The PDK used here is ASAP7 with modified .lib files: the timing, capacitance and power values were changed, while the .lef, .gds and wire RC files are unchanged. All results below are for the modified .lib, and differ from what the original PDK gives.

--- src/rtl/loader_pkg.sv ---
// loader_pkg: shared definitions for the boot-time program loader.
//   loader_state_e : loader FSM states
//   INSTR_W        : instruction word width (fixed at 9)
//   HI_RSVD_MASK   : bits of the HI byte that must be zero
package loader_pkg;

    localparam int INSTR_W = 9;

    // Only bit 0 of the HI byte carries instruction data.
    localparam logic [7:0] HI_RSVD_MASK = 8'hFE;

    typedef enum logic [2:0] {
        ST_LEN  = 3'd0,
        ST_LO   = 3'd1,
        ST_HI   = 3'd2,
        ST_CSUM = 3'd3,
        ST_DONE = 3'd4,
        ST_ERR  = 3'd5
    } loader_state_e;

endpackage

--- src/rtl/prog_loader.sv ---
// prog_loader: fills the instruction memory from a byte stream at boot and
// holds the CPU in reset until the image has been loaded and its checksum
// verified.
//
// Stream: count byte N (0 means 2^IW), N pairs {LO, HI}, checksum byte.
// The checksum is the XOR of the count byte and every payload byte.
//
// Ports:
//   clk        in   clock, rising edge
//   reset      in   asynchronous, active-high
//   in_valid   in   stream byte present on in_data
//   in_data    in   stream byte
//   in_ready   out  loader accepts a byte (registered)
//   wr_en      out  one-cycle instruction-memory write strobe
//   wr_addr    out  write address
//   wr_data    out  9-bit instruction word
//   cpu_hold   out  CPU reset; released only after a good load
//   load_done  out  sticky, good checksum seen
//   err        out  sticky, format or checksum error
//
// State  | meaning
// -------+-------------------------------------------------------------
// LEN    | waiting for the count byte
// LO     | waiting for the low byte of an instruction
// HI     | waiting for the high byte; issues the memory write
// CSUM   | waiting for the checksum byte
// DONE   | load good, CPU released, no more bytes accepted
// ERR    | load failed, CPU held, no more bytes accepted
module prog_loader
    import loader_pkg::*;
#(
    parameter int IW = 8
) (
    input  logic               clk,
    input  logic               reset,
    input  logic               in_valid,
    input  logic [7:0]         in_data,
    output logic               in_ready,
    output logic               wr_en,
    output logic [IW-1:0]      wr_addr,
    output logic [INSTR_W-1:0] wr_data,
    output logic               cpu_hold,
    output logic               load_done,
    output logic               err
);

    // A count byte of zero means a full memory image.
    localparam logic [IW:0] FULL_COUNT = {1'b1, {IW{1'b0}}};

    loader_state_e      state_q, state_d;
    logic [IW:0]        remaining_q, remaining_d;
    logic [7:0]         chk_q, chk_d;
    logic [IW-1:0]      addr_q, addr_d;
    logic [7:0]         stash_q, stash_d;

    logic               in_ready_q, in_ready_d;
    logic               wr_en_q, wr_en_d;
    logic [IW-1:0]      wr_addr_q, wr_addr_d;
    logic [INSTR_W-1:0] wr_data_q, wr_data_d;
    logic               cpu_hold_q, cpu_hold_d;
    logic               load_done_q, load_done_d;
    logic               err_q, err_d;

    logic               accept;

    // in_ready is a flop, so a transfer is judged against its registered value.
    assign accept = in_valid && in_ready_q;

    always_comb begin
        state_d     = state_q;
        remaining_d = remaining_q;
        chk_d       = chk_q;
        addr_d      = addr_q;
        stash_d     = stash_q;
        wr_en_d     = 1'b0;
        wr_addr_d   = wr_addr_q;
        wr_data_d   = wr_data_q;

        case (state_q)
            ST_LEN: begin
                if (accept) begin
                    remaining_d = (in_data == 8'd0) ? FULL_COUNT : (IW+1)'(in_data);
                    chk_d       = in_data;
                    addr_d      = '0;
                    state_d     = ST_LO;
                end
            end
            ST_LO: begin
                if (accept) begin
                    stash_d = in_data;
                    chk_d   = chk_q ^ in_data;
                    state_d = ST_HI;
                end
            end
            ST_HI: begin
                if (accept) begin
                    if ((in_data & HI_RSVD_MASK) != 8'd0) begin
                        state_d = ST_ERR;
                    end else begin
                        chk_d       = chk_q ^ in_data;
                        wr_en_d     = 1'b1;
                        wr_addr_d   = addr_q;
                        wr_data_d   = {in_data[0], stash_q};
                        // Wraps to 0 after the last write of a full image;
                        // harmless because the FSM leaves the load loop.
                        addr_d      = addr_q + 1'b1;
                        remaining_d = remaining_q - 1'b1;
                        state_d     = (remaining_q == (IW+1)'(1)) ? ST_CSUM : ST_LO;
                    end
                end
            end
            ST_CSUM: begin
                if (accept) begin
                    state_d = (in_data == chk_q) ? ST_DONE : ST_ERR;
                end
            end
            ST_DONE: begin
                state_d = ST_DONE;
            end
            ST_ERR: begin
                state_d = ST_ERR;
            end
            default: begin
                state_d = ST_ERR;
            end
        endcase

        // Status outputs follow the next state so they change on the same
        // edge that moves the FSM.
        in_ready_d  = (state_d == ST_LEN) || (state_d == ST_LO) ||
                      (state_d == ST_HI)  || (state_d == ST_CSUM);
        cpu_hold_d  = (state_d != ST_DONE);
        load_done_d = (state_d == ST_DONE);
        err_d       = (state_d == ST_ERR);
    end

    always_ff @(posedge clk or posedge reset) begin
        if (reset) begin
            state_q     <= ST_LEN;
            remaining_q <= '0;
            chk_q       <= '0;
            addr_q      <= '0;
            stash_q     <= '0;
            in_ready_q  <= 1'b0;
            wr_en_q     <= 1'b0;
            wr_addr_q   <= '0;
            wr_data_q   <= '0;
            cpu_hold_q  <= 1'b1;
            load_done_q <= 1'b0;
            err_q       <= 1'b0;
        end else begin
            state_q     <= state_d;
            remaining_q <= remaining_d;
            chk_q       <= chk_d;
            addr_q      <= addr_d;
            stash_q     <= stash_d;
            in_ready_q  <= in_ready_d;
            wr_en_q     <= wr_en_d;
            wr_addr_q   <= wr_addr_d;
            wr_data_q   <= wr_data_d;
            cpu_hold_q  <= cpu_hold_d;
            load_done_q <= load_done_d;
            err_q       <= err_d;
        end
    end

    assign in_ready  = in_ready_q;
    assign wr_en     = wr_en_q;
    assign wr_addr   = wr_addr_q;
    assign wr_data   = wr_data_q;
    assign cpu_hold  = cpu_hold_q;
    assign load_done = load_done_q;
    assign err       = err_q;

endmodule
--- config.mk ---
export PLATFORM = asap7
export DESIGN_NAME = prog_loader
export DESIGN_NICKNAME = d
export VERILOG_FILES = /design/src/rtl/loader_pkg.sv /design/src/rtl/prog_loader.sv
export SDC_FILE = /design/constraint.sdc
export NUM_CORES = 1
export LEC_CHECK = 0
export BC_NLDM_LIB_FILES = /design/modified/asap7sc7p5t_AO_RVT_FF_nldm_211120.lib /design/modified/asap7sc7p5t_INVBUF_RVT_FF_nldm_220122.lib /design/modified/asap7sc7p5t_OA_RVT_FF_nldm_211120.lib /design/modified/asap7sc7p5t_SIMPLE_RVT_FF_nldm_211120.lib /design/modified/asap7sc7p5t_SEQ_RVT_FF_nldm_220123.lib
export BUFFER_PORTS_ARGS = -buffer_cell BUFx4_ASAP7_75t_R
export CORE_MARGIN = 1
export CORE_UTILIZATION = 50
export CORNER = BC
export CTS_CLUSTER_DIAMETER = 5
export DETAILED_ROUTE_END_ITERATION = 10
export PLACE_DENSITY = 0.83
export SLEW_MARGIN = 10
export SYNTH_ARGS = -nofsm -noshare
export SYNTH_HDL_FRONTEND = slang
export SYNTH_SLANG_ARGS = --single-unit
--- constraint.sdc ---
# times in ps, capacitances in fF
create_clock -name clk -period 450 [get_ports clk]
set_input_delay 22.5 -clock clk [delete_from_list [all_inputs] [get_ports clk]]
set_output_delay 22.5 -clock clk [all_outputs]
set_load 1 [all_outputs]
--- asap7_excerpts/config.mk ---
# Some lines of asap7/config.mk
# The design's config.mk overrides what is set with ?=.
export DONT_USE_CELLS          = *x1p*_ASAP7* *xp*_ASAP7*
export DONT_USE_CELLS          += SDF* ICG*
export IO_PLACER_H             ?= M4
export IO_PLACER_V             ?= M5
export PLACE_DENSITY ?= 0.60
export MIN_ROUTING_LAYER       ?= M2
export MIN_CLK_ROUTING_LAYER   ?= M4
export MAX_ROUTING_LAYER       ?= M7
--- asap7_excerpts/tech.lef ---
# Some lines of asap7/lef/asap7_tech_1x_201209.lef
LAYER M1
  TYPE ROUTING ;
  DIRECTION VERTICAL ;
  PITCH 0.036 ;
  WIDTH 0.018 ;
END M1
LAYER M2
  TYPE ROUTING ;
  DIRECTION HORIZONTAL ;
  WIDTH 0.018 ;
  PITCH 0.045 0.036 ;
END M2
LAYER M3
  TYPE ROUTING ;
  DIRECTION VERTICAL ;
  PITCH 0.036 ;
  WIDTH 0.018 ;
END M3
LAYER M4
  TYPE ROUTING ;
  DIRECTION HORIZONTAL ;
  PITCH 0.048 ;
  WIDTH 0.024 ;
END M4
LAYER M5
  TYPE ROUTING ;
  DIRECTION VERTICAL ;
  PITCH 0.048 ;
  WIDTH 0.024 ;
END M5
LAYER M6
  TYPE ROUTING ;
  DIRECTION HORIZONTAL ;
  PITCH 0.064 ;
  WIDTH 0.032 ;
END M6
LAYER M7
  TYPE ROUTING ;
  DIRECTION VERTICAL ;
  PITCH 0.064 ;
  WIDTH 0.032 ;
  TYPE ROUTING ;
  DIRECTION VERTICAL ;
END M7
# Some lines of asap7/lef/asap7sc7p5t_28_R_1x_220121a.lef
SITE asap7sc7p5t
  CLASS CORE ;
  SIZE 0.054 BY 0.270 ;
END asap7sc7p5t
--- asap7_excerpts/setRC.tcl ---
# Some lines of asap7/setRC.tcl
# Resistance in kohm and capacitance in fF, per um of wire. Final timing uses extracted values instead.
set_layer_rc -layer M2 -resistance 4.62311E-02 -capacitance 1.84542E-01
set_layer_rc -layer M3 -resistance 3.63251E-02 -capacitance 1.53955E-01
set_layer_rc -layer M4 -resistance 2.03083E-02 -capacitance 1.89434E-01
set_layer_rc -layer M5 -resistance 1.93005E-02 -capacitance 1.71593E-01
set_layer_rc -layer M6 -resistance 1.18619E-02 -capacitance 1.76146E-01
set_layer_rc -layer M7 -resistance 1.25311E-02 -capacitance 1.47030E-01
set_wire_rc -signal -resistance 3.23151E-02 -capacitance 1.73323E-01
set_wire_rc -clock -resistance 5.13971E-02 -capacitance 1.44549E-01
--- asap7_excerpts/modified/cells.lib ---
/* Modified .lib (not the original ASAP7 values) */
/* An excerpt, not the whole library; the values are the modified ones that the flow read. It holds,
   for a selection of cell families, the type with the most total area after synthesis of the first
   run. Some cells of the worst setup path after layout of the first run are included. Some of that
   path's arcs have their delay table, with only the index points near the path's slews and loads.
   Of an arc's conditions, only those that set its delay on the path are kept. Further tables are
   examples, with their first few index points only. Units and nominal conditions, the same in each
   file, are given once. Everything else is left out. */
/* /design/modified/asap7sc7p5t_AO_RVT_FF_nldm_211120.lib (modified) */
library (asap7sc7p5t_AO_RVT_FF_nldm_211120) {
  delay_model : table_lookup;
  capacitive_load_unit (1,ff);
  leakage_power_unit : "1pW";
  time_unit : "1ps";
  voltage_unit : "1V";
  input_threshold_pct_fall : 50;
  input_threshold_pct_rise : 50;
  nom_voltage : 0.77;
  output_threshold_pct_fall : 50;
  output_threshold_pct_rise : 50;
  slew_lower_threshold_pct_fall : 10;
  slew_lower_threshold_pct_rise : 10;
  slew_upper_threshold_pct_fall : 90;
  slew_upper_threshold_pct_rise : 90;
  lu_table_template (delay_template_7x7_x1) {
    variable_1 : input_net_transition;
    variable_2 : total_output_net_capacitance;
  }
  power_lut_template (power_template_7x7_x1) {
    variable_1 : input_transition_time;
    variable_2 : total_output_net_capacitance;
  }
  cell (AOI21x1_ASAP7_75t_R) {
    area : 0.11664;
    leakage_power () {
      value : 47.6676;
    }
    pin (Y) {
      direction : output;
      function : "(!A1 * !B) + (!A2 * !B)";
      timing () {
        related_pin : "A1";
        timing_sense : negative_unate;
        timing_type : combinational;
        cell_rise (delay_template_7x7_x1) {
          index_1 ("5, 10, 20");
          index_2 ("0.36, 0.72, 1.44");
          values ( \
            "6.68432, 7.84489, 10.0562", \
            "7.73735, 9.02756, 11.2772", \
            "9.17808, 10.6637, 13.316" \
          );
        }
      }
      internal_power () {
        related_pin : "B";
        when : "(!A1 * !A2)";
        rise_power (power_template_7x7_x1) {
          index_1 ("5, 10");
          index_2 ("0.36, 0.72, 1.44");
          values ( \
            "0.34104, 0.346061, 0.35128", \
            "0.335301, 0.338086, 0.343" \
          );
        }
      }
    }
    pin (A1) {
      direction : input;
      capacitance : 1.1902;
    }
    pin (A2) {
      direction : input;
      capacitance : 1.04618;
    }
    pin (B) {
      direction : input;
      capacitance : 1.19196;
    }
  }
}
/* /design/modified/asap7sc7p5t_INVBUF_RVT_FF_nldm_220122.lib (modified) */
library (asap7sc7p5t_INVBUF_RVT_FF_nldm_211120) {
  lu_table_template (delay_template_7x7_x1) {
    variable_1 : input_net_transition;
    variable_2 : total_output_net_capacitance;
  }
  cell (BUFx6f_ASAP7_75t_R) {
    area : 0.1458;
    leakage_power () {
      value : 206.135;
    }
    pin (Y) {
      direction : output;
      function : "A";
      timing () {
        related_pin : "A";
        timing_sense : positive_unate;
        timing_type : combinational;
        cell_rise (delay_template_7x7_x1) {
          index_1 ("5, 10");
          index_2 ("2.88, 5.76");
          values ( \
            "13.4155, 15.454", \
            "15.3062, 17.3344" \
          );
        }
      }
    }
    pin (A) {
      direction : input;
      capacitance : 1.39982;
    }
  }
  cell (INVx1_ASAP7_75t_R) {
    area : 0.04374;
    leakage_power () {
      value : 27.0714;
    }
    pin (Y) {
      direction : output;
      function : "!A";
      timing () {
        related_pin : "A";
        timing_sense : negative_unate;
        timing_type : combinational;
        cell_fall (delay_template_7x7_x1) {
          index_1 ("40, 80");
          index_2 ("1.44, 2.88, 5.76, 11.52");
          values ( \
            "10.2832, 14.7685, 21.5274, 32.3165", \
            "13.0548, 18.9766, 28.1453, 41.8976" \
          );
        }
      }
    }
    pin (A) {
      direction : input;
      capacitance : 0.779436;
    }
  }
}
/* /design/modified/asap7sc7p5t_OA_RVT_FF_nldm_211120.lib (modified) */
library (asap7sc7p5t_OA_RVT_FF_nldm_211120) {
  lu_table_template (delay_template_7x7_x1) {
    variable_1 : input_net_transition;
    variable_2 : total_output_net_capacitance;
  }
  cell (OA21x2_ASAP7_75t_R) {
    area : 0.10206;
    pin (Y) {
      direction : output;
      function : "(A1 * B) + (A2 * B)";
      timing () {
        related_pin : "B";
        timing_sense : positive_unate;
        timing_type : combinational;
        when : "(A1 * !A2)";
        cell_rise (delay_template_7x7_x1) {
          index_1 ("10, 20, 40");
          index_2 ("1.44, 2.88");
          values ( \
            "15.5962, 17.9161", \
            "17.2278, 19.5443", \
            "19.7588, 22.1358" \
          );
        }
      }
    }
    pin (A1) {
      direction : input;
      capacitance : 0.797681;
    }
    pin (A2) {
      direction : input;
      capacitance : 0.836552;
    }
    pin (B) {
      direction : input;
      capacitance : 0.820854;
    }
  }
  cell (OAI22x1_ASAP7_75t_R) {
    area : 0.1458;
    leakage_power () {
      value : 58.8382;
    }
    pin (Y) {
      direction : output;
      function : "(!A1 * !A2) + (!B1 * !B2)";
    }
    pin (A1) {
      direction : input;
      capacitance : 1.54496;
    }
    pin (A2) {
      direction : input;
      capacitance : 1.7224;
    }
    pin (B1) {
      direction : input;
      capacitance : 1.42466;
    }
    pin (B2) {
      direction : input;
      capacitance : 1.61155;
    }
  }
}
/* /design/modified/asap7sc7p5t_SIMPLE_RVT_FF_nldm_211120.lib (modified) */
library (asap7sc7p5t_SIMPLE_RVT_FF_nldm_250407) {
  lu_table_template (delay_template_7x7) {
    variable_1 : input_net_transition;
    variable_2 : total_output_net_capacitance;
  }
  power_lut_template (power_template_7x7) {
    variable_1 : input_transition_time;
    variable_2 : total_output_net_capacitance;
  }
  cell (AND3x1_ASAP7_75t_R) {
    area : 0.08748;
    cell_leakage_power : 34.1756;
    leakage_power () {
      value : 34.1756;
    }
    pin (Y) {
      direction : output;
      function : "(A * B * C)";
      timing () {
        related_pin : "A";
        timing_sense : positive_unate;
        timing_type : combinational;
        cell_rise (delay_template_7x7) {
          index_1 ("5, 10");
          index_2 ("0.72, 1.44");
          values ( \
            "16.0344, 18.6404", \
            "17.3127, 19.9042" \
          );
        }
      }
      internal_power () {
        related_pin : "C";
        rise_power (power_template_7x7) {
          index_1 ("5, 10, 20");
          index_2 ("0.72, 1.44, 2.88");
          values ( \
            "0.532324, 0.54678, 0.564224", \
            "0.516627, 0.530927, 0.548426", \
            "0.502064, 0.511419, 0.527007" \
          );
        }
      }
    }
    pin (A) {
      direction : input;
      capacitance : 0.783986;
    }
    pin (B) {
      direction : input;
      capacitance : 0.734936;
    }
    pin (C) {
      direction : input;
      capacitance : 0.7745;
    }
  }
  cell (NAND2x1_ASAP7_75t_R) {
    area : 0.08748;
    cell_leakage_power : 54.7671;
    leakage_power () {
      value : 54.7671;
    }
    pin (Y) {
      direction : output;
      function : "(!A) + (!B)";
      timing () {
        related_pin : "B";
        timing_sense : negative_unate;
        timing_type : combinational;
        cell_rise (delay_template_7x7) {
          index_1 ("80, 160");
          index_2 ("0.72, 1.44, 2.88");
          values ( \
            "12.9572, 16.3791, 21.7858", \
            "18.3554, 22.758, 29.9583" \
          );
        }
      }
    }
    pin (A) {
      direction : input;
      capacitance : 1.45662;
    }
    pin (B) {
      direction : input;
      capacitance : 1.45874;
    }
  }
  cell (NOR2x1_ASAP7_75t_R) {
    area : 0.08748;
    cell_leakage_power : 30.2761;
    leakage_power () {
      value : 30.2761;
    }
    pin (Y) {
      direction : output;
      function : "(!A * !B)";
      timing () {
        related_pin : "A";
        timing_sense : negative_unate;
        timing_type : combinational;
        cell_rise (delay_template_7x7) {
          index_1 ("5, 10");
          index_2 ("0.72, 1.44");
          values ( \
            "7.82545, 10.0042", \
            "9.23107, 11.4793" \
          );
        }
      }
    }
    pin (A) {
      direction : input;
      capacitance : 1.32912;
    }
    pin (B) {
      direction : input;
      capacitance : 1.34711;
    }
  }
  cell (OR3x4_ASAP7_75t_R) {
    area : 0.13122;
    cell_leakage_power : 111.136;
    leakage_power () {
      value : 111.136;
    }
    pin (Y) {
      direction : output;
      function : "(A) + (B) + (C)";
    }
    pin (A) {
      direction : input;
      capacitance : 0.595547;
    }
    pin (B) {
      direction : input;
      capacitance : 0.558112;
    }
    pin (C) {
      direction : input;
      capacitance : 0.584469;
    }
  }
  cell (OR5x1_ASAP7_75t_R) {
    area : 0.11664;
    pin (Y) {
      direction : output;
      function : "(A) + (B) + (C) + (D) + (E)";
      timing () {
        related_pin : "C";
        timing_sense : positive_unate;
        timing_type : combinational;
        cell_fall (delay_template_7x7) {
          index_1 ("20, 40");
          index_2 ("11.52, 23.04");
          values ( \
            "69.7948, 99.54", \
            "73.5177, 103.277" \
          );
        }
      }
    }
    pin (A) {
      direction : input;
      capacitance : 0.516279;
    }
    pin (B) {
      direction : input;
      capacitance : 0.475455;
    }
    pin (C) {
      direction : input;
      capacitance : 0.473631;
    }
    pin (D) {
      direction : input;
      capacitance : 0.474001;
    }
    pin (E) {
      direction : input;
      capacitance : 0.511101;
    }
  }
  cell (TIEHIx1_ASAP7_75t_R) {
    area : 0.04374;
    cell_leakage_power : 0.596744;
    leakage_power () {
      value : 0.596744;
    }
    pin (H) {
      direction : output;
      function : "1";
    }
  }
  cell (XNOR2x2_ASAP7_75t_R) {
    area : 0.16038;
    cell_leakage_power : 97.25;
    leakage_power () {
      value : 97.25;
    }
    pin (Y) {
      direction : output;
      function : "(A * B) + (!A * !B)";
      timing () {
        related_pin : "A";
        timing_sense : non_unate;
        timing_type : combinational;
        cell_rise (delay_template_7x7) {
          index_1 ("5, 10");
          index_2 ("1.44, 2.88");
          values ( \
            "24.2603, 26.9132", \
            "25.6121, 28.2713" \
          );
        }
      }
    }
    pin (A) {
      direction : input;
      capacitance : 1.16882;
    }
    pin (B) {
      direction : input;
      capacitance : 1.09549;
    }
  }
}
/* /design/modified/asap7sc7p5t_SEQ_RVT_FF_nldm_220123.lib (modified) */
library (asap7sc7p5t_SEQ_RVT_FF_nldm_220123) {
  lu_table_template (delay_template_7x7) {
    variable_1 : input_net_transition;
    variable_2 : total_output_net_capacitance;
  }
  power_lut_template (passive_power_template_7x1) {
    variable_1 : input_transition_time;
  }
  cell (DFFASRHQNx1_ASAP7_75t_R) {
    area : 0.37908;
    leakage_power () {
      value : 120.123;
    }
    pin (QN) {
      direction : output;
      function : "IQN";
      timing () {
        related_pin : "CLK";
        timing_sense : non_unate;
        timing_type : rising_edge;
        cell_rise (delay_template_7x7) {
          index_1 ("20, 40");
          index_2 ("11.52, 23.04");
          values ( \
            "56.7683, 79.4997", \
            "59.6698, 82.4153" \
          );
        }
      }
    }
    pin (CLK) {
      direction : input;
      capacitance : 0.513215;
      internal_power () {
        when : "(!D * !RESETN * !SETN * !QN)";
        rise_power (passive_power_template_7x1) {
          index_1 ("5, 10");
          values ( \
            "0.291015, 0.286804" \
          );
        }
      }
    }
    pin (D) {
      direction : input;
      capacitance : 0.635898;
    }
    pin (RESETN) {
      direction : input;
      capacitance : 0.818967;
    }
    pin (SETN) {
      direction : input;
      capacitance : 1.18775;
    }
    ff (IQN,IQNN) {
      clear : "!SETN";
      clocked_on : "CLK";
      next_state : "!D";
      preset : "!RESETN";
    }
  }
}
Results with the modified .lib:
==> After elaboration in Yosys (flattened, before gate mapping) <==
Index checks and enable logic that the tools add are counted.
Widths: inputs -> output; s select.
{ "totals": {"register_bits": 58, "inputBits": 11, "output_inout_bits": 22, "word_cells": 71} }
{ "op_classes": {"addsub": 2, "n_eq_ne": 16, "n_mux": 25, "bitwise_logic": 2, "reduce_logical": 14} }
{ "op_table": {"columns": ["operator", "count"], "rows": [
  ["$mux 8", 7],
  ["$mux 9", 4],
  ["$pmux 8 s3", 1],
  ["$pmux 9 s2", 1],
  ["$pmux 8 s2", 1],
  ["$mux 3", 5],
  ["$pmux 3 s5", 1],
  ["$eq 3x2->1 const B", 4],
  ["$eq 3x3->1 const B", 3],
  ["$eq 9x1->1 const B", 1],
  ["$sub 9x1->9 const B", 1],
  ["$add 8x1->8 const B", 1],
  ["$eq 8x8->1", 1],
  ["$logic_not 8->1", 1],
  ["$ne 2x2->1 const B", 4],
  ["$reduce_bool 8->1", 1],
  ["$xor 8x8->8", 1],
  ["$eq 3x1->1 const B", 2],
  ["$logic_not 3->1", 2],
  ["$reduce_and 5->1", 1],
  ["$mux 1", 4],
  ["$reduce_and 4->1", 1],
  ["$logic_or 1x1->1", 3],
  ["$ne 3x3->1 const B", 1],
  ["7 further kinds", 7]
]} }

==> Longest topological paths before layout <==
Gate-level depths: netlist of the first run.
{ "depth": {"depth_word": 9, "mapped_depth": 6, "depth_no_buf": 5} }

==> Worst setup path before layout of the first run <==
Ideal clock, no wire load.
{ "synth_path": {"path_type": "flip-flop to flip-flop", "start": "register state_q[2]", "end": "register stash_q[0]", "setup_ps": 10.8, "t_arrival_ps": 167.1, "required_ps": 439.2, "path_slack_ps": 272.0, "stages_incl_launch_ff": 7, "path_buffers": 2, "synth_period_minus_slack_ps": 178.0, "cell_sequence": "DFFASRHQNx1 INVx1 OR5x1 BUFx3 BUFx3 NAND2x1 OA21x2"} }
{ "synth_via": {"elab_chain_cells": 2} }
{ "synth_lines": {"columns": ["element", "line_no", "rtl"], "rows": [
  ["from (decl)", "prog_loader.sv:50", "loader_state_e state_q, state_d;"],
  ["from (signal assigned)", "prog_loader.sv:152", "state_q <= state_d;"],
  ["$eq 3x1->1", "prog_loader.sv:79", "case (state_q)"],
  ["$reduce_and 2->1 (no source line)", null, null],
  ["to (signal assigned)", "prog_loader.sv:156", "stash_q <= stash_d;"],
  ["to (decl)", "prog_loader.sv:54", "logic [7:0] stash_q, stash_d;"]
]} }
No other way between the ends.
A chain may end at the register's enable or synchronous reset.

==> Worst setup path in the final report of the first run <==
{ "layout_path": {"start": "register state_q[2]", "end": "register stash_q[1]"} }
Same word-level chain as after synthesis.

==> Use of the excerpt's cells after synthesis of the first run <==
{ "synth_cell_usage": {"columns": ["cell", "count", "total_area_um2"], "rows": [
  ["DFFASRHQNx1", 58, 21.987],
  ["AOI21x1", 20, 2.333],
  ["AND3x1", 21, 1.837],
  ["INVx1", 41, 1.793],
  ["NAND2x1", 17, 1.487],
  ["OAI22x1", 10, 1.458],
  ["XNOR2x2", 9, 1.443],
  ["OA21x2", 13, 1.327],
  ["OR3x4", 9, 1.181],
  ["NOR2x1", 13, 1.137],
  ["BUFx6f", 4, 0.583],
  ["OR5x1", 2, 0.233],
  ["TIEHIx1", 1, 0.044],
  ["types not in the excerpt (31)", 87, 10.410],
  ["all cells", 305, 47.254]
]} }

==> Cell delays on the worst setup path of the routed design of the first run <==
Loads are pin plus wire capacitance. Wire resistance can move a delay away from a plain table lookup.
{ "layout_path_start": {"path_type": "flip-flop to flip-flop", "launch_clock_arrival_ps": 53.5} }
{ "layout_path_arcs": {"columns": ["cell", "pins", "edge_in_out", "input_wire_delay_ps", "input_transition_ps", "load_fF", "arc_delay_ps", "t_out_ps"], "rows": [
  ["DFFASRHQNx1", "CLK to QN", "rise to rise", 0.0, 25.2, 12.25, 58.3, 111.9],
  ["INVx1", "A to Y", "rise to fall", 0.5, 61.7, 4.93, 22.5, 134.8],
  ["OR5x1", "C to Y", "fall to fall", 0.4, 31.4, 22.18, 96.3, 231.6],
  ["NAND2x1", "B to Y", "fall to rise", 6.0, 136.8, 1.00, 18.3, 255.9],
  ["OA21x2", "B to Y", "rise to rise", 0.1, 20.3, 0.67, 16.0, 272.1]
]} }
{ "layout_path_end": {"t_arrival_ps": 272.1, "required_ps": 493.4, "path_slack_ps": 221.3} }

Results with the modified .lib:
==> metrics.cfg, run 1 <==
[grt]
grtUsagem2_pct = 18.6
top_usage_layer = M2
grt_max_degree = 33
grt_use_m4_pct = 2.67
grtUsageTotal_pct = 7.94
grt_pass1_wl_um = 1410
overflow = 0
grt_pass1_vias = 2949
grtUsagem3_pct = 16.1

[place]
place.gp.congestion = 0.548
place_area_um2 = 53.7
dpl_worst_slack_ps = 217
portBuffers = 32
dp_hpwl_um = 606
dp_cells = 450

[drt]
avgViaCountPerCell = 6.79
drtIter0Drc = 82
firstDrtPassIters = 3
routed_wirelength_um = 849
via_count = 3206
postRouteAntennaNets = 0
wl_per_cell_um = 1.80
drc = 0

[clock_tree]
h-tree-depth = 3
clk_latency_ps = 54
cts-buffers-inserted = 9
cts_tree = done
cts.reportedPaths.clkPinSlew_ps = 26
clock_sinks = 58
post_cts_resized = 0
clock-root-buffer = BUFx2
clockBufferDepth = 2

[sta]
fin_crit_ps = 229
finalHoldViolCount = 0
rsz0062_at_grt = no
final.setup_skew_ps = 3.88
finalCritPeriodShare_pct = 50.8
relSlewSlack_pct = 46.9
setup_viol = 0
worst_pin_slew_ps = 170
max_freq_ghz = 4.37
whs_ps = 10.3
tns_ps = 0
setup_slack_ps = 221
drv_slew = 0

[critical_path]
critPathArrivalTime_ps = 272
cp_max_fo = 17
reg2reg_slack_ps = 221
cp-startpoint = state_q[2]
crit_path_end_kind = register
crit_chain = INVx1 > OR5x1 > NAND2x1 > OA21x2
crit_slowest_cell = OR5x1
crit_family = simple AND/OR/NAND/NOR gates
crit_type = register to register
cp_slowest_stage_delay_ps = 96
crit_buf_inv = 1
start_kind = register
critPathRequiredTime_ps = 493
reg2reg_from = state_q[2]

[synthesis]
ys.flop_type = DFFASRHQNx1
synth_comb_area_leader = simple AND/OR/NAND/NOR gates
ys.warnings.count = 1
ys_async_sr_fraction_pct = 100
synth-seq-cells = 58
ys_seq_area_share_pct = 46.5
synth_simple_gate_area_share_pct = 20.4
syn_area_um2 = 47.3
postSynthAreaPerCell_um2 = 0.155
synth_cell_type_count = 44
synthAdderAreaFrac_pct = 0
synth-xor-area-share_pct = 5.65
synth_cells = 305
synth_compound_area_share_pct = 19.7

[die]
initial_core_util_pct = 51.7
fp.coreArea_um2 = 91.3
die-height_um = 11.7
die_area_um2 = 137
rows = 35
io_pins = 33
dieWidth_um = 11.7

[power]
p_leak_nw = 20.4
finalPower_mw = 0.653
ir_drop_v = 0.00299
power_density_nw_per_um2 = 11800

[cells_and_area]
multi_input_area_um2 = 21.6
seq_area_um2 = 22.0
fin_cells = 472
final_nets = 410
fillers = 465
final_util_pct = 60.7
drive_above_1_share_pct = 31.3
finish.instance_area_um2 = 55.4
antennaDiodeCount = 0
area_delta_synth_final_pct = 17.3

[min_path]
hp-start = in_data[0]
hold_class = input port to register

[job]
cap_violations = 0

[outcome]
status = finished clean

==> layer usage <==
layer	part of all wire, %	routed length (µm)
M7	0	0
M6	0	0
M3	51	437
M5	1.5	13
M4	9.9	84
M2	37	314
==> synth_stat cells (all sizes together) (3+ instances only) <==
cell | instances | share of area [%]
INV | 45 | 4.5
AND5 | 5 | 1.6
NOR2 | 13 | 2.4
XNOR2 | 16 | 5.6
AOI21 | 20 | 4.9
AND4 | 3 | 0.68
OA21 | 13 | 2.8
NAND2 | 18 | 3.5
AO21 | 6 | 1.1
AND3 | 22 | 4.3
DFFASRHQN | 58 | 47
OAI22 | 10 | 3.1
OR3 | 19 | 4.4
AND2 | 8 | 1.5
AOI22 | 3 | 0.93
BUF | 15 | 3.1
OR4 | 3 | 0.71
OA211 | 11 | 2.7
==> state kept, by name (all words and copies together) (netlist names), 3 cells and up <==
signal and flops:
wr_data 9, remaining_q 9, addr_q 8, stash_q 8, chk_q 8, state_q 3, wr_addr 8
==> where the power goes <==
group / switching [mW] / leakage (nW) / internal (mW)
Sequential: 0.0775 / 4.43 / 0.225
Combinational: 0.0879 / 15.3 / 0.143
Clock: 0.0709 / 0.644 / 0.0484
Total: 0.236 / 20.4 / 0.416
==> what timing repair did <==
item,in CTS,in global routing
setup buffers,0,0
hold buffers,8,0
hold endpoints to repair,14,0
==> cell usage in the layout (no fill, tap or decap), types with 6 or more instances in the layout <==
cell type / synthesis / layout
AO21x1: 6 / 6
BUFx2: 6 / 17
OA211x2: 11 / 11
OR3x4: 9 / 9
OA21x2: 13 / 13
XNOR2x2: 9 / 9
AOI21x1: 20 / 20
NAND2x1: 17 / 17
OR3x1: 8 / 8
AND3x1: 21 / 21
BUFx4: 0 / 32
TIEHIx1: 1 / 58
XNOR2x1: 7 / 7
INVx1: 41 / 41
DFFASRHQNx1: 58 / 58
OAI22x1: 10 / 10
AND2x2: 8 / 8
NOR2x1: 13 / 13
==> worst reg2reg max path: stages, from the launching register on <==
cell and delay [ps]:
DFFASRHQNx1 58, INVx1 23, OR5x1 97, NAND2x1 24, OA21x2 16
==> cell families (layout without fill, tap and decap cells) <==
kind of cell | count (synthesis) | count (layout)
flip-flops | 58 | 58
AND/OR/NAND/NOR | 95 | 95
buffers and inverters | 60 | 100
AO/OA/AOI/OAI | 75 | 75
XOR/XNOR | 16 | 16
other | 1 | 58
==> final cells by class <==
cell class | count | share of cell area [%]
sequential | 58 | 39.7
multi-input combinational | 186 | 39.0
timing repair buffer | 41 | 7.10
tie | 58 | 4.58
inverter | 45 | 3.81
tap | 70 | 3.68
clock buffer | 11 | 1.81
clock inverter | 3 | 0.342
==> path summary, 6_finish.rpt <==
kind | endpoint | depth (start not counted)
setup / recovery | stash_q[1] | 4
hold / removal | wr_data[8] | 3
setup reg to reg | stash_q[1] | 4
hold reg to reg | wr_data[2] | 1
max in group asynchronous | cpu_hold | 3
min in group asynchronous | wr_en | 2
No activity file was read; power rests on OpenSTA's default activity.
==> inputs of run 2 (changes only) <==
PLACE_DENSITY = 0.85   (was 0.83)
clock period = 200 ps   (was 450 ps; I/O delays follow)
Results with the modified .lib:
==> metrics.cfg, run 2 (same netlist as run 1, synthesis figures left out) <==
[die]
die_area_um2 = 137  ; unchanged
initial_core_util_pct = 51.7  ; unchanged
rows = 35  ; unchanged
dieWidth_um = 11.7  ; unchanged
die-height_um = 11.7  ; unchanged
io_pins = 33  ; unchanged
fp.coreArea_um2 = 91.3  ; unchanged

[sta]
setup_slack_ps = 13.4  ; -208 ps
whs_ps = 5.59  ; -4.69 ps
setup_viol = 0  ; unchanged
tns_ps = 0  ; unchanged
finalHoldViolCount = 0  ; unchanged
finalCritPeriodShare_pct = 93.3  ; +42 points
drv_slew = 0  ; unchanged
fin_crit_ps = 187  ; -42.1 ps
rsz0062_at_grt = no
relSlewSlack_pct = 72.5  ; +26 points
worst_pin_slew_ps = 88.1  ; -82.0 ps
final.setup_skew_ps = 4.76  ; +0.880 ps
max_freq_ghz = 5.36  ; +23%

[cells_and_area]
antennaDiodeCount = 0  ; unchanged
fin_cells = 493  ; +4.4%
final_util_pct = 62.8  ; +2.2 points
area_delta_synth_final_pct = 21.5
fillers = 467  ; +0.43%
drive_above_1_share_pct = 34.8  ; +3.4 points
most-common-layout-cells = DFFASRHQNx1 (58), TIEHIx1 (58), INVx1 (41)
final_nets = 429  ; +4.6%

[power]
comb_power_share_pct = 36.1  ; +0.7 points
clkPwrFrac_pct = 20.4  ; +2.1 points
p_sw_share_pct = 36.0  ; -0.18 points
p_leak_nw = 21.8  ; +6.9%
power_density_nw_per_um2 = 26700  ; +130%
p_int_mw = 0.981  ; +140%
ir_drop_v = 0.00704  ; +140%
p_switching_mw = 0.552  ; +130%
seqPwrFrac_pct = 43.5  ; -2.8 points

[drt]
postRouteAntennaNets = 0  ; unchanged
firstDrtPassIters = 4  ; +1
via_count = 3280  ; +2.3%
wl_m4_um = 87  ; +3.6%
drtIter0Drc = 103  ; +26%
wl_per_cell_um = 1.81  ; +0.36%
routed_wirelength_um = 890  ; +4.8%
wl_m2_um = 317  ; +0.96%
avgViaCountPerCell = 6.65  ; -2.0%
drc = 0  ; unchanged
wl_m3_um = 460  ; +5.3%

[place]
portBuffers = 32  ; unchanged
dp_cells = 458  ; +1.8%
place.gp.congestion = 0.556  ; +1.4%
dp_hpwl_um = 639  ; +5.4%
dpl_worst_slack_ps = 19.1  ; -198 ps

[clock_tree]
clock-root-buffer = BUFx2
cts_tree = done
post_cts_resized = 0  ; unchanged
h-tree-depth = 3  ; unchanged
clk_latency_ps = 56  ; +2 ps
clock_sinks = 58  ; unchanged
cts.reportedPaths.clkPinSlew_ps = 29  ; +2 ps
clockBufferDepth = 2  ; unchanged
cts-buffers-inserted = 9  ; unchanged

[critical_path]
r2r-end = remaining_q[0]
cp-startpoint = state_q[0]
worst-r2r-cell-count = 5  ; +1
critPathArrivalTime_ps = 232  ; -40 ps
reg2reg_from = state_q[0]
critPathRequiredTime_ps = 245  ; -248 ps
start_kind = register
cp_max_fo = 9  ; -8
crit_path_end_kind = register
crit_type = register to register
crit_path_end = remaining_q[0]
reg2reg_slack_ps = 13  ; -208 ps

[grt]
grt_max_degree = 28  ; -15%
grt_pass1_vias = 3092  ; +4.8%
overflow = 0  ; unchanged
grtUsageTotal_pct = 8.44  ; +0.50 points
grt_pass1_wl_um = 1480  ; +4.6%

[job]
cap_violations = 0  ; unchanged

[min_path]
hold_class = input port to register

[outcome]
status = finished clean

run 2: cell count changes in the layout (fill, tap and decap cells not counted), sizes merged:
| cell | change |
|---|---|
| BUF | +20 |
| INV | +1 |
run 2: timing repair:
item                                   CTS  global route
setup buffers                            0             0
hold buffers                            18             1
endpoints found under the hold margin   37             1
run 2: routing by layer:
layer	up-vias	track usage, %	share of wire [%]
M1	1199	-	-
M2	1824	19.1	36
M3	229	17.2	52
M4	28	2.20	9.8
M5	0	2.83	2.9
M6	0	0	0
M7	-	0	0
run 2: power groups by stage:
| stage | combinational, mW | sequential (mW) | clock (mW) |
|---|---|---|---|
| after floorplan | 0.508 | 0.645 | 0 |
| after global placement | 0.534 | 0.672 | 0 |
| after detailed placement | 0.542 | 0.676 | 0 |
| after CTS | 0.551 | 0.665 | 0.315 |
| after global routing | 0.571 | 0.677 | 0.330 |
| final | 0.553 | 0.666 | 0.313 |
run 2: worst min-delay path by stage:
stage / start / end / slack (ps) / cells past startpoint
floorplan: in_data[2] / remaining_q[2] / 14 / 2
global placement: wr_addr[1] / wr_addr[1] / 32 / 1
detailed placement: wr_addr[1] / wr_addr[1] / 32 / 1
CTS: in_data[7] / remaining_q[7] / 0.02 / 4
global route: in_valid / state_q[1] / 2 / 4
finish: in_data[1] / chk_q[1] / 6 / 5
run 2: final cells by class:
cell class              count  area, µm²  share of cell area, %
clock buffers              12       1.22                   2.13
inverters                  45       2.11                   3.68
multi-input cells         186       21.6                   37.7
well taps                  70       2.04                   3.56
tie cells                  58       2.54                   4.42
flip-flops and latches     58       22.0                   38.3
repair buffers             60       5.61                   9.78
clock inverters             4      0.262                  0.457
run 2: metrics by stage:
step | area (µm²) | total power [mW]
CTS | 57.3 | 1.53
global route | 57.4 | 1.58
floorplan | 49.7 | 1.15
global placement | 54.5 | 1.21
detailed placement | 54.5 | 1.22
finish | 57.4 | 1.53
run 2: worst max-delay path, stage by stage, from the launching register on:
cell	delay, ps
DFFASRHQNx1	55
INVx5	9
OR3x1	45
BUFx3	33
AO21x1	21
OAI22x1	10
==> inputs of run 3 (changes only) <==
PLACE_DENSITY = 0.73   (was 0.85)
Results with the modified .lib:
==> metrics.cfg, run 3 (same netlist as run 1, synthesis figures left out) <==
[place]
place.gp.congestion = 0.545  ; -2.0%
portBuffers = 32  ; unchanged
dp_hpwl_um = 644  ; +0.85%

[drt]
via_count = 3218  ; -1.9%
postRouteAntennaNets = 0  ; unchanged
wl_m4_um = 78  ; -10%
wl_m3_um = 464  ; +0.87%
wl_per_cell_um = 1.82  ; +0.69%
firstDrtPassIters = 3  ; -1
routed_wirelength_um = 898  ; +0.90%
wl_m2_um = 329  ; +3.8%
drtIter0Drc = 149  ; +45%
drc = 0  ; unchanged
avgViaCountPerCell = 6.51  ; -2.1%

[clock_tree]
cts.reportedPaths.clkPinSlew_ps = 29  ; about the same
clock-root-buffer = BUFx2
cts_tree = done
clock_sinks = 58  ; unchanged
clockBufferDepth = 2  ; unchanged
post_cts_resized = 0  ; unchanged
cts-buffers-inserted = 9  ; unchanged
h-tree-depth = 3  ; unchanged
clk_latency_ps = 56  ; about the same

[power]
finalPower_mw = 1.58  ; +3.2%
p_int_mw = 1.03  ; +4.8%
ir_drop_v = 0.00731  ; +3.9%
p_switching_mw = 0.554  ; +0.34%
clkPwrFrac_pct = 22.6  ; +2.2 points
seqPwrFrac_pct = 42.2  ; -1.3 points
power_density_nw_per_um2 = 27400  ; +2.5%
comb_power_share_pct = 35.2  ; -0.9 points
p_sw_share_pct = 35.0  ; -0.99 points
p_leak_nw = 22.2  ; +1.7%

[critical_path]
crit_type = register to register
cp_max_fo = 22  ; +13
critPathArrivalTime_ps = 237  ; +5 ps
reg2reg_from = state_q[2]
cp_slowest_stage_delay_ps = 48  ; -7 ps
start_kind = register
crit_chain = BUFx6f > AND5x2 > NAND2x2 > OAI22x1
critPathRequiredTime_ps = 244  ; about the same
crit_slowest_cell = AND5x2
cp-startpoint = state_q[2]
crit_path_end_kind = register

[min_path]
hp-start = in_valid
hold_class = input port to register

[die]
initial_core_util_pct = 51.7  ; unchanged
die_area_um2 = 137  ; unchanged
io_pins = 33  ; unchanged
rows = 35  ; unchanged
fp.coreArea_um2 = 91.3  ; unchanged
die-height_um = 11.7  ; unchanged
dieWidth_um = 11.7  ; unchanged

[grt]
grt_pass1_vias = 2970  ; -3.9%
grt_pass1_wl_um = 1460  ; -1.3%
grt_max_degree = 28  ; unchanged
overflow = 0  ; unchanged
grtUsageTotal_pct = 8.40  ; -0.041 points

[sta]
tns_ps = 0  ; unchanged
finalCritPeriodShare_pct = 96.2  ; +2.9 points
setup_viol = 0  ; unchanged
rsz0062_at_grt = no
max_freq_ghz = 5.20  ; -3.0%
worst_pin_slew_ps = 86.2  ; -1.87 ps
relSlewSlack_pct = 73.1  ; +0.59 points
finalHoldViolCount = 0  ; unchanged
final.setup_skew_ps = 4.35  ; -0.412 ps
drv_slew = 0  ; unchanged
fin_crit_ps = 192  ; +5.76 ps

[outcome]
status = finished clean

[cells_and_area]
antennaDiodeCount = 0  ; unchanged
drive_above_1_share_pct = 34.9  ; +0.15 points
final_nets = 430  ; +0.23%
area_delta_synth_final_pct = 22.2
most-common-layout-cells = DFFASRHQNx1 (58), TIEHIx1 (58), INVx1 (41)
final_util_pct = 63.2  ; +0.38 points

[job]
cap_violations = 0  ; unchanged

[run 3: changes by cell type in the layout (fill, tap and decap cells not counted)]
| cell | before | now |
|---|---|---|
| BUFx3 | 6 | 9 |
| BUFx2 | 29 | 27 |
| INVx3 | 3 | 1 |
| BUFx16f | 1 | 2 |
| INVx2 | 3 | 4 |
[run 3: power by group through the flow]
stage | sequential, mW | combinational, mW | clock, mW
finish | 0.667 | 0.557 | 0.357
global route | 0.676 | 0.575 | 0.373
CTS | 0.666 | 0.557 | 0.357
detailed placement | 0.677 | 0.548 | 0
global placement | 0.676 | 0.542 | 0
floorplan | 0.645 | 0.508 | 0
[run 3: metrics by stage]
| stage | setup slack (ps) | area [µm²] | hold slack (ps) | cells |
|---|---|---|---|---|
| 6_report | 7.59 | 57.8 | 3.77 | 494 |
| 5_1_grt | 6.33 | 57.8 | 0.693 | 494 |
| 4_1_cts | 13.3 | 57.8 | 3.54 | 494 |
| 3_5_place_dp | 18.0 | 54.8 | 31.9 | 461 |
| 3_3_place_gp | 18.8 | 54.8 | 31.7 | 461 |
| 2_1_floorplan | 22.0 | 49.7 | 14.5 | 362 |
[run 3: final timing paths]
kind,endpoint,slack (ps),cells past startpoint
worst max-delay path,addr_q[1],8,4
worst min-delay path,state_q[1],4,4
worst max register to register,addr_q[1],8,4
worst min register to register,wr_data[0],32,1
max in group asynchronous,wr_addr[3],118,5
min in group asynchronous,state_q[2],11,4
[run 3: per-layer routing]
layer  global-route usage, %  part of all wire [%]  vias up
M1                         -                     -     1202
M2                      19.2                    37     1788
M3                      16.8                    52      204
M4                      2.41                   8.7       24
M5                      2.74                   2.9        0
M6                         0                     0        0
M7                         0                     0        -
[run 3: cell type report]
class                      instances  area [µm²]
clock buffer                      13        1.55
clock inverter                     3       0.175
fill                             475        33.6
inverter                          45        2.11
multi-input combinational        186        21.6
sequential                        58        22.0
tap                               70        2.04
tie                               58        2.54
timing repair buffer              61        5.73
[run 3: worst max-delay path, delay by kind of cell, from the launching register on]
| family | cells | cell delay, ps |
|---|---|---|
| flops | 1 | 46 |
| buf+inv | 1 | 24 |
| compound gates | 1 | 18 |
| simple gates | 2 | 80 |
[run 3: what timing repair did]
item                      CTS  global route
hold endpoints to repair   30             0
hold buffers               17             0
setup buffers               0             0
